$ cat src/rtl/usb_tx_pkg.sv
// rtl/usb_tx_pkg.sv - shared codes, PIDs, CRC constants and FSM states for the USB TX packetizer
package usb_tx_pkg;

    typedef enum logic [2:0] {
        TX_IDLE  = 3'd0,
        TX_DATA0 = 3'd1,
        TX_DATA1 = 3'd2,
        TX_ACK   = 3'd3,
        TX_NAK   = 3'd4,
        TX_STALL = 3'd5
    } tx_packet_e;

    localparam logic [7:0] SYNC_BYTE = 8'h80;
    localparam logic [7:0] PID_DATA0 = 8'hC3;
    localparam logic [7:0] PID_DATA1 = 8'h4B;
    localparam logic [7:0] PID_ACK   = 8'hD2;
    localparam logic [7:0] PID_NAK   = 8'h5A;
    localparam logic [7:0] PID_STALL = 8'h1E;

    // 0x8005 bit-reversed, for an LSB-first shift register
    localparam logic [15:0] CRC16_POLY      = 16'h8005;
    localparam logic [15:0] CRC16_POLY_REFL = 16'hA001;
    localparam logic [15:0] CRC16_INIT      = 16'hFFFF;

    typedef enum logic [3:0] {
        IDLE, SYNC, PID, DATA, CRC_LO, CRC_HI, EOP_SE0, EOP_J, DONE
    } state_e;

    function automatic logic [7:0] pid_byte(input logic [2:0] code);
        case (code)
            TX_DATA0: return PID_DATA0;
            TX_DATA1: return PID_DATA1;
            TX_ACK:   return PID_ACK;
            TX_NAK:   return PID_NAK;
            TX_STALL: return PID_STALL;
            default:  return 8'h00;
        endcase
    endfunction

endpackage

$ cat src/rtl/usb_crc16.sv
// rtl/usb_crc16.sv - serial reflected CRC16 with bit enable and clear
module usb_crc16
    import usb_tx_pkg::*;
(
    input  logic        clk,
    input  logic        n_rst,
    input  logic        clr_i,
    input  logic        en_i,
    input  logic        bit_i,
    output logic [15:0] crc_o
);

    logic [15:0] crc_q;
    logic [15:0] crc_d;

    always_comb begin
        crc_d = crc_q;
        if (clr_i) begin
            crc_d = CRC16_INIT;
        end else if (en_i) begin
            crc_d = {1'b0, crc_q[15:1]} ^ ((crc_q[0] ^ bit_i) ? CRC16_POLY_REFL : 16'h0000);
        end
    end

    always_ff @(posedge clk) begin
        if (!n_rst) begin
            crc_q <= CRC16_INIT;
        end else begin
            crc_q <= crc_d;
        end
    end

    // Exposes the value including the bit absorbed this cycle so the CRC field can load on the same edge
    assign crc_o = crc_d;

endmodule

$ cat src/rtl/usb_tx_packetizer.sv
// rtl/usb_tx_packetizer.sv - USB low-level TX: SYNC/PID/data/CRC framing, bit stuffing, NRZI, EOP
module usb_tx_packetizer
    import usb_tx_pkg::*;
#(
    parameter int CLK_DIV   = 8,
    parameter int OCC_W     = 7,
    parameter int MAX_BYTES = 64,
    parameter bit STUFF_EN  = 1'b1
) (
    input  logic             clk,
    input  logic             n_rst,
    input  logic [OCC_W-1:0] buffer_occupancy,
    input  logic [2:0]       TX_packet,
    input  logic [7:0]       TX_packet_data,
    output logic             get_TX_packet_data,
    output logic             TX_transfer_active,
    output logic             packet_done,
    output logic             TX_error,
    output logic             dp_out,
    output logic             dm_out
);

    localparam int DIV_W = $clog2(CLK_DIV);
    localparam int CNT_W = $clog2(MAX_BYTES + 1);

    state_e           state_q;
    logic [DIV_W-1:0] div_q;
    logic [2:0]       bit_cnt_q;
    logic [7:0]       shift_q;
    logic [2:0]       ones_q;
    logic             stuff_q;
    logic [CNT_W-1:0] bytes_q;
    logic [2:0]       code_q;
    logic             is_data_q;
    logic             dp_q, dm_q, get_q, err_q;

    logic [15:0]      crc;
    logic [CNT_W-1:0] occ_cap;
    logic             bit_end, stuff_due, load_data, tx_bit;
    state_e           nxt_state;
    logic [7:0]       nxt_byte;

    assign occ_cap   = (32'(buffer_occupancy) > 32'(MAX_BYTES)) ? CNT_W'(MAX_BYTES)
                                                                : CNT_W'(buffer_occupancy);
    assign bit_end   = (div_q == DIV_W'(CLK_DIV - 1));
    assign stuff_due = STUFF_EN && !stuff_q && shift_q[0] && (ones_q == 3'd5);
    assign load_data = !stuff_due && (bit_cnt_q == 3'd7) && (nxt_state == DATA);

    // Field that follows the current byte, and the first bit it puts on the wire
    always_comb begin
        nxt_state = state_q;
        nxt_byte  = shift_q;
        case (state_q)
            SYNC: begin
                nxt_state = PID;
                nxt_byte  = pid_byte(code_q);
            end
            PID, DATA: begin
                if (!is_data_q) begin
                    nxt_state = EOP_SE0;
                end else if (bytes_q != '0) begin
                    nxt_state = DATA;
                    nxt_byte  = TX_packet_data;
                end else begin
                    nxt_state = CRC_LO;
                    nxt_byte  = ~crc[7:0];
                end
            end
            CRC_LO: begin
                nxt_state = CRC_HI;
                nxt_byte  = ~crc[15:8];
            end
            CRC_HI:  nxt_state = EOP_SE0;
            default: ;
        endcase
        if (stuff_due) begin
            tx_bit = 1'b0;
        end else if (bit_cnt_q != 3'd7) begin
            tx_bit = shift_q[1];
        end else begin
            tx_bit = nxt_byte[0];
        end
    end

    usb_crc16 u_crc (
        .clk   (clk),
        .n_rst (n_rst),
        .clr_i (state_q == IDLE),
        .en_i  (bit_end && (state_q == DATA) && !stuff_q),
        .bit_i (shift_q[0]),
        .crc_o (crc)
    );

    always_ff @(posedge clk) begin
        if (!n_rst) begin
            state_q   <= IDLE;
            div_q     <= '0;
            bit_cnt_q <= '0;
            shift_q   <= '0;
            ones_q    <= '0;
            stuff_q   <= 1'b0;
            bytes_q   <= '0;
            code_q    <= '0;
            is_data_q <= 1'b0;
            dp_q      <= 1'b1;
            dm_q      <= 1'b0;
            get_q     <= 1'b0;
            err_q     <= 1'b0;
        end else begin
            get_q <= 1'b0;
            err_q <= 1'b0;
            div_q <= (state_q == IDLE || bit_end) ? '0 : div_q + DIV_W'(1);
            case (state_q)
                IDLE: begin
                    dp_q <= 1'b1;
                    dm_q <= 1'b0;
                    if (TX_packet inside {[3'd1:3'd5]}) begin
                        state_q   <= SYNC;
                        code_q    <= TX_packet;
                        is_data_q <= (TX_packet == TX_DATA0) || (TX_packet == TX_DATA1);
                        bytes_q   <= occ_cap;
                        bit_cnt_q <= '0;
                        shift_q   <= SYNC_BYTE;
                        ones_q    <= '0;
                        stuff_q   <= 1'b0;
                        // SYNC opens with a 0, so the line leaves J for K immediately
                        dp_q      <= 1'b0;
                        dm_q      <= 1'b1;
                    end else if (TX_packet[2:1] == 2'b11) begin
                        err_q <= 1'b1;
                    end
                end
                SYNC, PID, DATA, CRC_LO, CRC_HI: begin
                    if (div_q == DIV_W'(CLK_DIV - 2)) get_q <= load_data;
                    if (bit_end) begin
                        if (stuff_due) begin
                            stuff_q <= 1'b1;
                            ones_q  <= '0;
                        end else begin
                            // A stuffed bit defers the byte advance until it has been sent
                            stuff_q <= 1'b0;
                            ones_q  <= (!stuff_q && shift_q[0]) ? ones_q + 3'd1 : 3'd0;
                            if (bit_cnt_q != 3'd7) begin
                                bit_cnt_q <= bit_cnt_q + 3'd1;
                                shift_q   <= {1'b0, shift_q[7:1]};
                            end else begin
                                bit_cnt_q <= '0;
                                state_q   <= nxt_state;
                                shift_q   <= nxt_byte;
                                if (nxt_state == DATA) bytes_q <= bytes_q - CNT_W'(1);
                            end
                        end
                        if (!stuff_due && bit_cnt_q == 3'd7 && nxt_state == EOP_SE0) begin
                            dp_q <= 1'b0;
                            dm_q <= 1'b0;
                        end else if (!tx_bit) begin
                            dp_q <= ~dp_q;
                            dm_q <= ~dm_q;
                        end
                    end
                end
                EOP_SE0: begin
                    if (bit_end) begin
                        if (bit_cnt_q == 3'd1) begin
                            state_q   <= EOP_J;
                            bit_cnt_q <= '0;
                            dp_q      <= 1'b1;
                            dm_q      <= 1'b0;
                        end else begin
                            bit_cnt_q <= bit_cnt_q + 3'd1;
                        end
                    end
                end
                EOP_J:   if (bit_end) state_q <= DONE;
                DONE:    state_q <= IDLE;
                default: state_q <= IDLE;
            endcase
        end
    end

    assign get_TX_packet_data = get_q;
    assign TX_transfer_active = (state_q != IDLE);
    assign packet_done        = (state_q == DONE);
    assign TX_error           = err_q;
    assign dp_out             = dp_q;
    assign dm_out             = dm_q;

endmodule

$ cat config.mk
export PLATFORM = asap7
export DESIGN_NAME = usb_tx_packetizer
export DESIGN_NICKNAME = d
export VERILOG_FILES = /design/src/rtl/usb_tx_pkg.sv /design/src/rtl/usb_crc16.sv /design/src/rtl/usb_tx_packetizer.sv
export SDC_FILE = /design/constraint.sdc
export NUM_CORES = 1
export LEC_CHECK = 0
export BUFFER_PORTS_ARGS = -buffer_cell BUFx2_ASAP7_75t_R
export CAP_MARGIN = 20
export CORE_ASPECT_RATIO = 0.8
export CORE_MARGIN = 0.5
export CORE_UTILIZATION = 45
export CORNER = BC
export CTS_BUF_LIST = BUFx8_ASAP7_75t_R
export DETAILED_ROUTE_END_ITERATION = 16
export GPL_TIMING_DRIVEN = 0
export PLACE_DENSITY_LB_ADDON = 0.12
export SETUP_SLACK_MARGIN = 5.0
export SLEW_MARGIN = 20
export SYNTH_ARGS = -nofsm -noshare
export SYNTH_HDL_FRONTEND = slang
export SYNTH_HIERARCHICAL = 1
export SYNTH_MINIMUM_KEEP_SIZE = 0
export SYNTH_SLANG_ARGS = --single-unit
$ cat constraint.sdc
# times in ps, capacitances in fF
create_clock -name clk -period 295 [get_ports clk]
set_input_delay 29.5 -clock clk [delete_from_list [all_inputs] [get_ports clk]]
set_output_delay 29.5 -clock clk [all_outputs]
set_load 0.5 [all_outputs]
==> results.sh, run 1 <==
export IMPL_worstPathRequired_ps=333
export IMPL_initial_utilization=0.4601
export IMPL_die_area_um2=145.0
export IMPL_root_buffer="BUFx8"
export IMPL_first_global_vias=3723
export IMPL_totalWireLength_mm=1.203
export IMPL_drive_above_1_share=0.4251
export IMPL_netlist_area_um2=54.82
export IMPL_clkLatencyLatePin_ps=39
export IMPL_critPathArrivalTime_ps=322
export IMPL_grt_use_total=0.1036
export IMPL_hold_path_class="primary input to flip-flop"
export IMPL_cts_clk_slew_worst_paths_ps=16
export IMPL_final_hold_viol_count=0
export IMPL_rsz0062_at_grt="false"
export IMPL_p_comb_frac=0.595
export IMPL_yosysWarningCount=33
export IMPL_synth_seq_cells=53
export IMPL_cp_cell_sequence="BUFx6f, BUFx6f, AND4x1, AND3x4, INVx3, BUFx6f, AOI21x1, OR2x2, INVx1, AO221x1, AO221x1, OA211x2, OA211x2"
export IMPL_tns_ps=0
export IMPL_dr_pass1_iters=4
export IMPL_sequentialPowerShare=0.275
export IMPL_synth_seq_area_share=0.2819
export IMPL_vias=4222
export IMPL_layout_commonest_cell="DFFHQNx1"
export IMPL_syn_num_nets=468
export IMPL_syn_to_final_growth_pct=10.61
export IMPL_io_buffers=23
export IMPL_period_share=0.9623
export IMPL_crit_fanout=10
export IMPL_ctsHtreeMaxLevel=2
export IMPL_ys_types=53
export IMPL_gr_total_overflow=0
export IMPL_intPower_uw=879.7
export IMPL_p_per_area_mw_per_mm2=24730
export IMPL_startpoint_type="flip-flop"
export IMPL_pwr_share_clk=0.130
export IMPL_pre_cts_ws_ps=-11.11
export IMPL_max_freq_mhz=3523
export IMPL_dp_hpwl_um=899
export IMPL_clockBufferDepth=2
export IMPL_cpMaxStageDelayCell="DFFHQNx2"
export IMPL_die_x_um=13.34
export IMPL_drcViolationCount=0
export IMPL_synthArstFlopShare=0
export IMPL_synthCells=448
export IMPL_via_per_inst=7.553
export IMPL_avgSynthCellArea_um2=0.1224
export IMPL_cts_tree="done"
export IMPL_endpoint_kind="flip-flop"
export IMPL_cts_inserted_buffers=5
export IMPL_whs_ps=13.01
export IMPL_setup_viol=0
export IMPL_path_common_cell="BUFx6f"
export IMPL_seqCellArea_um2=15.47
export IMPL_dieHeight_um=10.87
export IMPL_antenna_cells=0
export IMPL_crit_type="flip-flop to flip-flop"
export IMPL_p_leak_nw=41.90
export IMPL_cts_num_sinks=53
export IMPL_crit_buf_inv=5
export IMPL_layout_nets=506
export IMPL_fillers=631
export IMPL_netSwitchingPower_uw=619.6
export IMPL_relSlewSlack=0.8186
export IMPL_power_total_mw=1.499
export IMPL_ir_worst_vdd_mv=5.722
export IMPL_grt_pass1_wl_mm=1.884
export IMPL_setup_ws_ps=11.13
export IMPL_status="finished, final reports clean"
export IMPL_core_area_um2=119.1
export IMPL_max_cap_viol_count=0
export IMPL_cpPeakStageDelay_ps=44
export IMPL_drt_iter0_drc=187
export IMPL_switching_share=0.4133
export IMPL_grt_max_degree=17
export IMPL_post_drt_wl_per_cell_um=2.152
export IMPL_io_pin_count=26
export IMPL_std_cell_rows=36
export IMPL_worst_clock_skew_ps=2.953
export IMPL_place_gp_congestion=0.5888
export IMPL_cp_top_family="compound AO/OA/AOI/OAI gates"
export IMPL_final_cell_mix="DFFHQNx1, INVx1, BUFx2, AND2x2, OA21x2"
export IMPL_min_period_ps=283.9
export IMPL_worst_slew_pin_slew_ps=58.06
export IMPL_ant_nets=0
export IMPL_synth_main_ff_cell="DFFHQNx1"
export IMPL_drv_slew=0
export IMPL_multiInputGateArea_um2=34.02
-- area by class of cell --
type / count / share of cell area
Buffer: 30 / 0.05338
Clock buffer: 6 / 0.01731
Clock inverter: 2 / 0.002645
Inverter: 49 / 0.03727
Multi-Input combinational cell: 316 / 0.5610
Sequential cell: 53 / 0.2551
Tap cell: 72 / 0.03462
Timing Repair Buffer: 31 / 0.03871
-- synthesized netlist by cell type, types with 3 or more instances --
master	number	share of area
BUFx6f	11	0.029
AO32x1	6	0.013
OA211x2	19	0.040
OR3x1	26	0.041
AO221x1	10	0.027
OR3x2	6	0.011
NAND3x1	4	0.012
INVx1	45	0.036
AOI221x1	3	0.011
XNOR2x2	4	0.012
OAI21x1	5	0.011
AND2x2	29	0.046
BUFx2	14	0.019
AND3x1	24	0.038
OR2x2	22	0.035
NOR2x1	14	0.022
OA21x2	27	0.050
NAND2x1	24	0.038
DFFHQNx1	53	0.28
AND5x1	3	0.0064
AOI21x1	21	0.045
AO21x2	3	0.0056
AND4x1	12	0.022
OR4x1	4	0.0074
AO21x1	20	0.032
-- metal layers --
layer / routed length (um) / vias up / part of all wire / GRT usage
M7: 0 / - / 0 / 0
M6: 0 / 0 / 0 / 0
M5: 17 / 0 / 0.014 / 0.02088
M4: 110 / 26 / 0.091 / 0.02060
M3: 506 / 248 / 0.42 / 0.1714
M2: 568 / 2297 / 0.47 / 0.2962
M1: - / 1651 / - / -
-- power by group through the flow --
stage          sequential, mW  clock, mW  combinational [mW]
2_1_floorplan           0.417          0               0.767
3_3_place_gp            0.422          0               0.866
3_5_place_dp            0.422          0               0.867
4_1_cts                 0.411      0.198               0.877
5_1_grt                 0.414      0.206               0.929
6_report                0.412      0.195               0.893
-- flip-flops by register name (all words and copies together), names as in the netlist --
signal and flops:
u_crc/crc_q 16, shift_q 8, bytes_q 7, state_q 4, bit_cnt_q 3, code_q 3, div_q 3, ones_q 3
TX_error 1, dm_out 1, dp_out 1, get_TX_packet_data 1, is_data_q 1, stuff_q 1
-- tightest hold or removal path: stages --
cell and delay (ps):
BUFx6f 11, AND4x2 12, BUFx2 12
-- worst paths after layout --
kind                                    from  depth (start not counted)  slack, ps    endpoint
worst max-delay path              state_q[2]                         13         11  shift_q[3]
worst min-delay path            TX_packet[2]                          3         13    TX_error
worst max register to register    state_q[2]                         13         11  shift_q[3]
worst min register to register    bytes_q[3]                          2         49  bytes_q[3]
-- kinds of logic after synthesis --
family / after synthesis / synth area share
xor+xnor: 7 / 0.02074
simple gates: 185 / 0.3327
flops: 53 / 0.2819
compound gates: 124 / 0.2646
buf+inv: 79 / 0.1000
-- what timing repair did --
action,in CTS,in global routing
setup buffers,4,2
endpoints found under the setup margin,5,5
pin swaps,0,1
resized for setup,1,3
hold buffers,0,2
endpoints found under the hold margin,0,1
-- through the flow --
step | instances | instance area, um^2 | utilization
after detailed placement | 543 | 58.61 | 0.4919
after global placement | 543 | 58.61 | 0.4919
after global routing | 559 | 60.64 | 0.5089
final | 559 | 60.64 | 0.5089
after CTS | 555 | 60.19 | 0.5051
after floorplan | 448 | 54.84 | -
Power figures use the tool's default switching activity.
==> run 2: changes to the inputs <==
- ABC_AREA: unset -> 1
==> run 2 against run 1 <==
Effect of this change: combinational power down 6.0%; sequential cell count stayed put; area after synthesis rose by 2.5%; maximum frequency up 0.75%; largest cell class unchanged; critical path type unchanged; via count shrank 6.8%; power is 4.3% lower; cell count is 5.9% higher; clock power hardly changed; sequential share of layout area down 0.63 points.
==> results.sh, run 2 <==
export IMPL_cpMaxStageDelayCell="DFFHQNx1"
export IMPL_wl_m4_um=71
export IMPL_dp_hpwl_um=841
export IMPL_cts_tree="done"
export IMPL_syn_num_nets=499
export IMPL_grt_pass1_wl_mm=1.775
export IMPL_reg_top3="u_crc/crc_q (16), shift_q (8), bytes_q (7)"
export IMPL_worst_slew_pin_slew_ps=81.72
export IMPL_crit_type="flip-flop to flip-flop"
export IMPL_placedCellCount=576
export IMPL_cts_hold_buf=0
export IMPL_die_x_um=13.49
export IMPL_worst_clock_skew_ps=3.012
export IMPL_initial_utilization=0.4655
export IMPL_critPathArrivalTime_ps=310
export IMPL_relSlewSlack=0.7446
export IMPL_endpoint_kind="flip-flop"
export IMPL_place_area_um2=60.11
export IMPL_max_freq_mhz=3549
export IMPL_vias=3933
export IMPL_dieHeight_um=10.99
export IMPL_yosysMostFrequentCell="NAND2x1"
export IMPL_std_cell_rows=36
export IMPL_max_cap_viol_count=0
export IMPL_place_gp_congestion=0.5502
export IMPL_min_period_ps=281.8
export IMPL_final_cells=592
export IMPL_synth_area_leaders="DFFHQNx1, NAND2x1, AOI21x1"
export IMPL_synth_top_area_frac=0.2750
export IMPL_die_area_um2=148.3
export IMPL_cts_num_sinks=53
export IMPL_via_per_inst=6.644
export IMPL_synth_seq_area_share=0.2750
export IMPL_period_share=0.9551
export IMPL_ir_worst_vdd_mv=4.421
export IMPL_io_pin_count=26
export IMPL_root_buffer="BUFx8"
export IMPL_path_common_cell="AOI21x1"
export IMPL_totalWireLength_mm=1.097
export IMPL_synth_common_cells="NAND2x1, INVx1, DFFHQNx1"
export IMPL_largest_reg_flops=16
export IMPL_grt_use_total=0.09597
export IMPL_final_hold_viol_count=0
export IMPL_startpoint_type="flip-flop"
export IMPL_holdPathEnd="TX_error"
export IMPL_rr_endpoint="dm_out"
export IMPL_largest_register="u_crc/crc_q"
export IMPL_io_buffers=25
export IMPL_p_leak_nw=42.76
export IMPL_ys_types=40
export IMPL_wl_m2_um=518
export IMPL_yosysWarningCount=33
export IMPL_r2r_worst_path_cells=16
export IMPL_gr_total_overflow=0
export IMPL_drt_iter0_drc=48
export IMPL_setup_viol=0
export IMPL_hold_path_class="primary input to flip-flop"
export IMPL_status="finished, final reports clean"
export IMPL_syn_to_final_growth_pct=10.54
export IMPL_hold_path_startpoint="TX_packet[2]"
export IMPL_netlist_area_um2=56.19
export IMPL_setup_ws_ps=13.25
export IMPL_power_total_mw=1.436
export IMPL_ctsHtreeMaxLevel=2
export IMPL_cts_inserted_buffers=5
export IMPL_synth_main_ff_cell="DFFHQNx1"
export IMPL_layout_nets=539
export IMPL_reg2reg_slack_ps=13
export IMPL_worstPathRequired_ps=323
export IMPL_clkLatencyLatePin_ps=39
export IMPL_wl_m3_um=486
export IMPL_rr_startpoint="div_q[0]"
export IMPL_final_area_um2=62.11
export IMPL_drcViolationCount=0
export IMPL_grt_max_degree=17
export IMPL_synth_seq_cells=53
export IMPL_core_area_um2=120.7
export IMPL_drv_slew=0
export IMPL_cpPeakStageDelay_ps=47
export IMPL_first_global_vias=3720
export IMPL_clockBufferDepth=2
export IMPL_cts_clk_slew_worst_paths_ps=16
export IMPL_p_per_area_mw_per_mm2=23110
export IMPL_rsz0062_at_grt="false"
export IMPL_synthArstFlopShare=0
export IMPL_layout_commonest_cell="NAND2x1"
export IMPL_pre_cts_ws_ps=-6.441
export IMPL_tns_ps=0
export IMPL_avgSynthCellArea_um2=0.1173
export IMPL_crit_fanout=10
export IMPL_antenna_cells=0
export IMPL_post_drt_wl_per_cell_um=1.853
export IMPL_final_cell_mix="NAND2x1, INVx1, DFFHQNx1, NOR2x1, OA21x2"
export IMPL_cp_cell_sequence="NOR2x1, AND2x2, AND4x2, BUFx12f, INVx8, BUFx12f, OA21x2, AND2x4, INVx2, OR2x2, NAND2x2, AOI21x1, AOI21x1, AOI21x1, NAND2x1, AOI21x1"
export IMPL_synth_largest_area_cell="DFFHQNx1"
export IMPL_drive_above_1_share=0.3500
export IMPL_synthCells=479
export IMPL_dr_pass1_iters=3
export IMPL_ant_nets=0
export IMPL_whs_path_depth=2
run 2: changes by cell type in the layout (fill, tap and decap cells not counted), sizes merged, moves of 12 or more:
cell   delta
NOR2     +23
BUF      -13
OR3      -34
INV      +32
NAND2    +59
OA211    -16
AO221    -12
run 2: area by class of cell:
cell class | count | area [um^2]
clock buffers | 6 | 1.050
multi-input cells | 330 | 34.88
flip-flops and latches | 53 | 15.45
fillers | 654 | 58.61
plain buffers | 15 | 1.954
clock inverters | 2 | 0.1604
inverters | 81 | 3.995
well taps | 72 | 2.100
repair buffers | 33 | 2.522
run 2: worst max-delay path by stage:
| stage | depth (start not counted) | start | to |
|---|---|---|---|
| 2_1_floorplan | 17 | state_q[3] | dp_out |
| 3_3_place_gp | 17 | state_q[3] | dp_out |
| 3_5_place_dp | 17 | state_q[3] | dp_out |
| 4_1_cts | 18 | state_q[1] | dm_out |
| 5_1_grt | 16 | div_q[0] | dm_out |
| 6_report | 16 | div_q[0] | dm_out |
run 2: cell families (layout without fill, tap and decap cells):
family | Yosys count | in the layout | synth area share
simple gates | 199 | 199 | 0.3570
buf+inv | 96 | 137 | 0.1053
xor+xnor | 6 | 6 | 0.01713
compound gates | 125 | 125 | 0.2455
flops | 53 | 53 | 0.2750
run 2: critical path: cells and delay by family, from the launching register on:
kind	cells	cell delay (ps)
simple gates	7	108
compound gates	5	65
flops	1	47
buf+inv	4	40
run 2: power by group:
group	total (mW)	switching (mW)	leakage [nW]	internal [mW]
Clock	0.194	0.0981	1.03	0.0963
Combinational	0.839	0.488	33.7	0.351
Sequential	0.402	0.0501	8.01	0.352
run 2: per-layer routing:
layer | part of all wire | global-route usage
M2 | 0.47 | 0.2506
M3 | 0.44 | 0.1721
M4 | 0.065 | 0.02444
M5 | 0.017 | 0.02423
M6 | 0 | 0
M7 | 0 | 0
run 2: timing repair:
action	4_1_cts	5_1_grt
setup endpoints to repair	2	2
gates resized for setup	0	2
setup buffers	2	6
pin swaps	2	7
run 2: through the flow:
| step | hold slack (ps) | util |
|---|---|---|
| 6_report | 5.192 | 0.5145 |
| 5_1_grt | 3.163 | 0.5145 |
| 4_1_cts | 3.687 | 0.5094 |
| 3_5_place_dp | 45.10 | 0.4979 |
| 3_3_place_gp | 44.48 | 0.4979 |
| 2_1_floorplan | 30.32 | - |
==> run 3: changes to the inputs <==
- CORE_ASPECT_RATIO: 0.8 -> 0.6
- PLACE_DENSITY_LB_ADDON: 0.12 -> 0.05
==> run 3 against run 2 <==
Effect of this change: worst hold slack improved by 1.1 ps; via count barely moved; cell count is 1.2% lower; clock power decreased by 3%; utilization increased by 0.26 points; sequential power about the same; global-route usage grew 0.25 points; clock skew about the same; critical path depth stayed put; sequential cell count stayed put.
==> results.sh, run 3 (synthesis gave the netlist of run 2 again) <==
export IMPL_ir_worst_vdd_mv=5.253
export IMPL_rr_startpoint="div_q[0]"
export IMPL_crit_fanout=10
export IMPL_totalWireLength_mm=1.157
export IMPL_root_buffer="BUFx8"
export IMPL_via_per_inst=6.725
export IMPL_endpoint_kind="flip-flop"
export IMPL_grt_max_degree=16
export IMPL_hold_path_class="primary input to flip-flop"
export IMPL_dieHeight_um=9.656
export IMPL_clkLatencyLatePin_ps=39
export IMPL_worstPathRequired_ps=321
export IMPL_setup_viol=0
export IMPL_status="finished, final reports clean"
export IMPL_cp_cell_sequence="NOR2x1, AND2x2, AND4x2, BUFx12f, INVx8, BUFx12f, OA21x2, AND2x4, INVx2, OR2x2, NAND2x2, AOI21x1, AOI21x1, AOI21x1, NAND2x1, AOI21x1"
export IMPL_std_cell_rows=31
export IMPL_whs_path_depth=2
export IMPL_clockBufferDepth=2
export IMPL_period_share=0.9456
export IMPL_p_leak_nw=43.29
export IMPL_critPathArrivalTime_ps=305
export IMPL_final_cell_mix="NAND2x1, INVx1, DFFHQNx1, NOR2x1, OA21x2"
export IMPL_cpPeakStageDelay_ps=47
export IMPL_cts_num_sinks=53
export IMPL_reg2reg_slack_ps=16
export IMPL_largest_reg_flops=16
export IMPL_final_cells=585
export IMPL_p_per_area_mw_per_mm2=23390
export IMPL_cts_hold_buf=0
export IMPL_drive_above_1_share=0.3576
export IMPL_max_freq_mhz=3585
export IMPL_largest_register="u_crc/crc_q"
export IMPL_relSlewSlack=0.7644
export IMPL_io_buffers=25
export IMPL_min_period_ps=279.0
export IMPL_drt_iter0_drc=33
export IMPL_grt_use_total=0.09845
export IMPL_path_common_cell="AOI21x1"
export IMPL_hold_path_startpoint="TX_packet[2]"
export IMPL_whs_ps=6.309
export IMPL_final_area_um2=62.17
export IMPL_startpoint_type="flip-flop"
export IMPL_final_hold_viol_count=0
export IMPL_rr_endpoint="dm_out"
export IMPL_drcViolationCount=0
export IMPL_initial_utilization=0.4674
export IMPL_pre_cts_ws_ps=-6.830
export IMPL_holdPathEnd="TX_error"
export IMPL_antenna_cells=0
export IMPL_first_global_vias=3511
export IMPL_core_area_um2=120.2
export IMPL_setup_ws_ps=16.03
export IMPL_worst_slew_pin_slew_ps=75.38
export IMPL_grt_pass1_wl_mm=1.809
export IMPL_dp_hpwl_um=924.6
export IMPL_cpMaxStageDelayCell="DFFHQNx1"
export IMPL_layout_nets=543
export IMPL_drv_slew=0
export IMPL_place_area_um2=59.82
export IMPL_vias=3934
export IMPL_cts_clk_slew_worst_paths_ps=15
export IMPL_ctsHtreeMaxLevel=2
export IMPL_reg_top3="u_crc/crc_q (16), shift_q (8), bytes_q (7)"
export IMPL_gr_total_overflow=0
export IMPL_place_gp_congestion=0.5562
export IMPL_crit_type="flip-flop to flip-flop"
export IMPL_syn_to_final_growth_pct=10.64
export IMPL_r2r_worst_path_cells=16
export IMPL_cts_inserted_buffers=5
export IMPL_post_drt_wl_per_cell_um=1.978
export IMPL_layout_commonest_cell="NAND2x1"
export IMPL_worst_clock_skew_ps=2.964
export IMPL_rsz0062_at_grt="false"
export IMPL_dr_pass1_iters=4
export IMPL_die_x_um=15.43
export IMPL_ant_nets=0
export IMPL_placedCellCount=566
export IMPL_max_cap_viol_count=0
export IMPL_cts_tree="done"
export IMPL_io_pin_count=26
export IMPL_die_area_um2=149.0
## run 3: cell types whose count changed in the layout (fill, tap and decap cells not counted), sizes merged
cell	delta
INV	-1
BUF	+4
## run 3: worst max-delay path, delay by kind of cell (launching register included)
| kind | cells | cell delay, ps |
|---|---|---|
| DFF | 1 | 47 |
| buffers and inverters | 4 | 40 |
| AOI/OAI and AO/OA | 5 | 65 |
| and+or+nand+nor | 7 | 111 |
## run 3: report_power, final
group	total [mW]	leakage [nW]	internal, mW	switching, mW
combinational	0.861	34.2	0.364	0.497
sequential	0.404	8.09	0.352	0.0518
clock	0.189	0.978	0.0946	0.0940
## run 3: final cells by class
cell class	count	area, um^2
fill	661	58.06
multi-input combinational	330	34.88
sequential	53	15.48
inverter	81	4.010
timing repair buffer	37	2.872
buffer	15	1.983
tap	62	1.808
clock buffer	6	1.050
clock inverter	1	0.08748
## run 3: per-layer routing
metal	wire [um]	global-route usage	vias to the layer above
M3	437	0.1517	158
M1	-	-	1621
M7	0	0	-
M5	10	0.01115	0
M2	616	0.2888	2136
M4	92	0.02609	19
M6	0	0	0
## run 3: what timing repair did
action | 4_1_cts | 5_1_grt
endpoints found under the setup margin | 2 | 2
cloned | 0 | 0
setup buffers | 1 | 11
resized for setup | 1 | 5
pin swaps | 2 | 7
## run 3: worst max path at each step
| stage | from | endpoint | slack [ps] | cells after the start |
|---|---|---|---|---|
| global route | div_q[0] | dm_out | 5 | 16 |
| finish | div_q[0] | dm_out | 16 | 16 |
| detailed placement | state_q[3] | dp_out | -7 | 17 |
| CTS | state_q[1] | dm_out | 5 | 18 |
| floorplan | state_q[3] | dp_out | 20 | 17 |
| global placement | state_q[3] | dp_out | -7 | 17 |
## run 3: through the flow
step | setup TNS, ps | total power [mW] | utilization
after global routing | 0 | 1.506 | 0.5171
after detailed placement | -11.20 | 1.243 | 0.4976
final | 0 | 1.454 | 0.5171
after floorplan | 0 | 1.145 | -
after global placement | -12.43 | 1.239 | 0.4976
after CTS | 0 | 1.434 | 0.5079
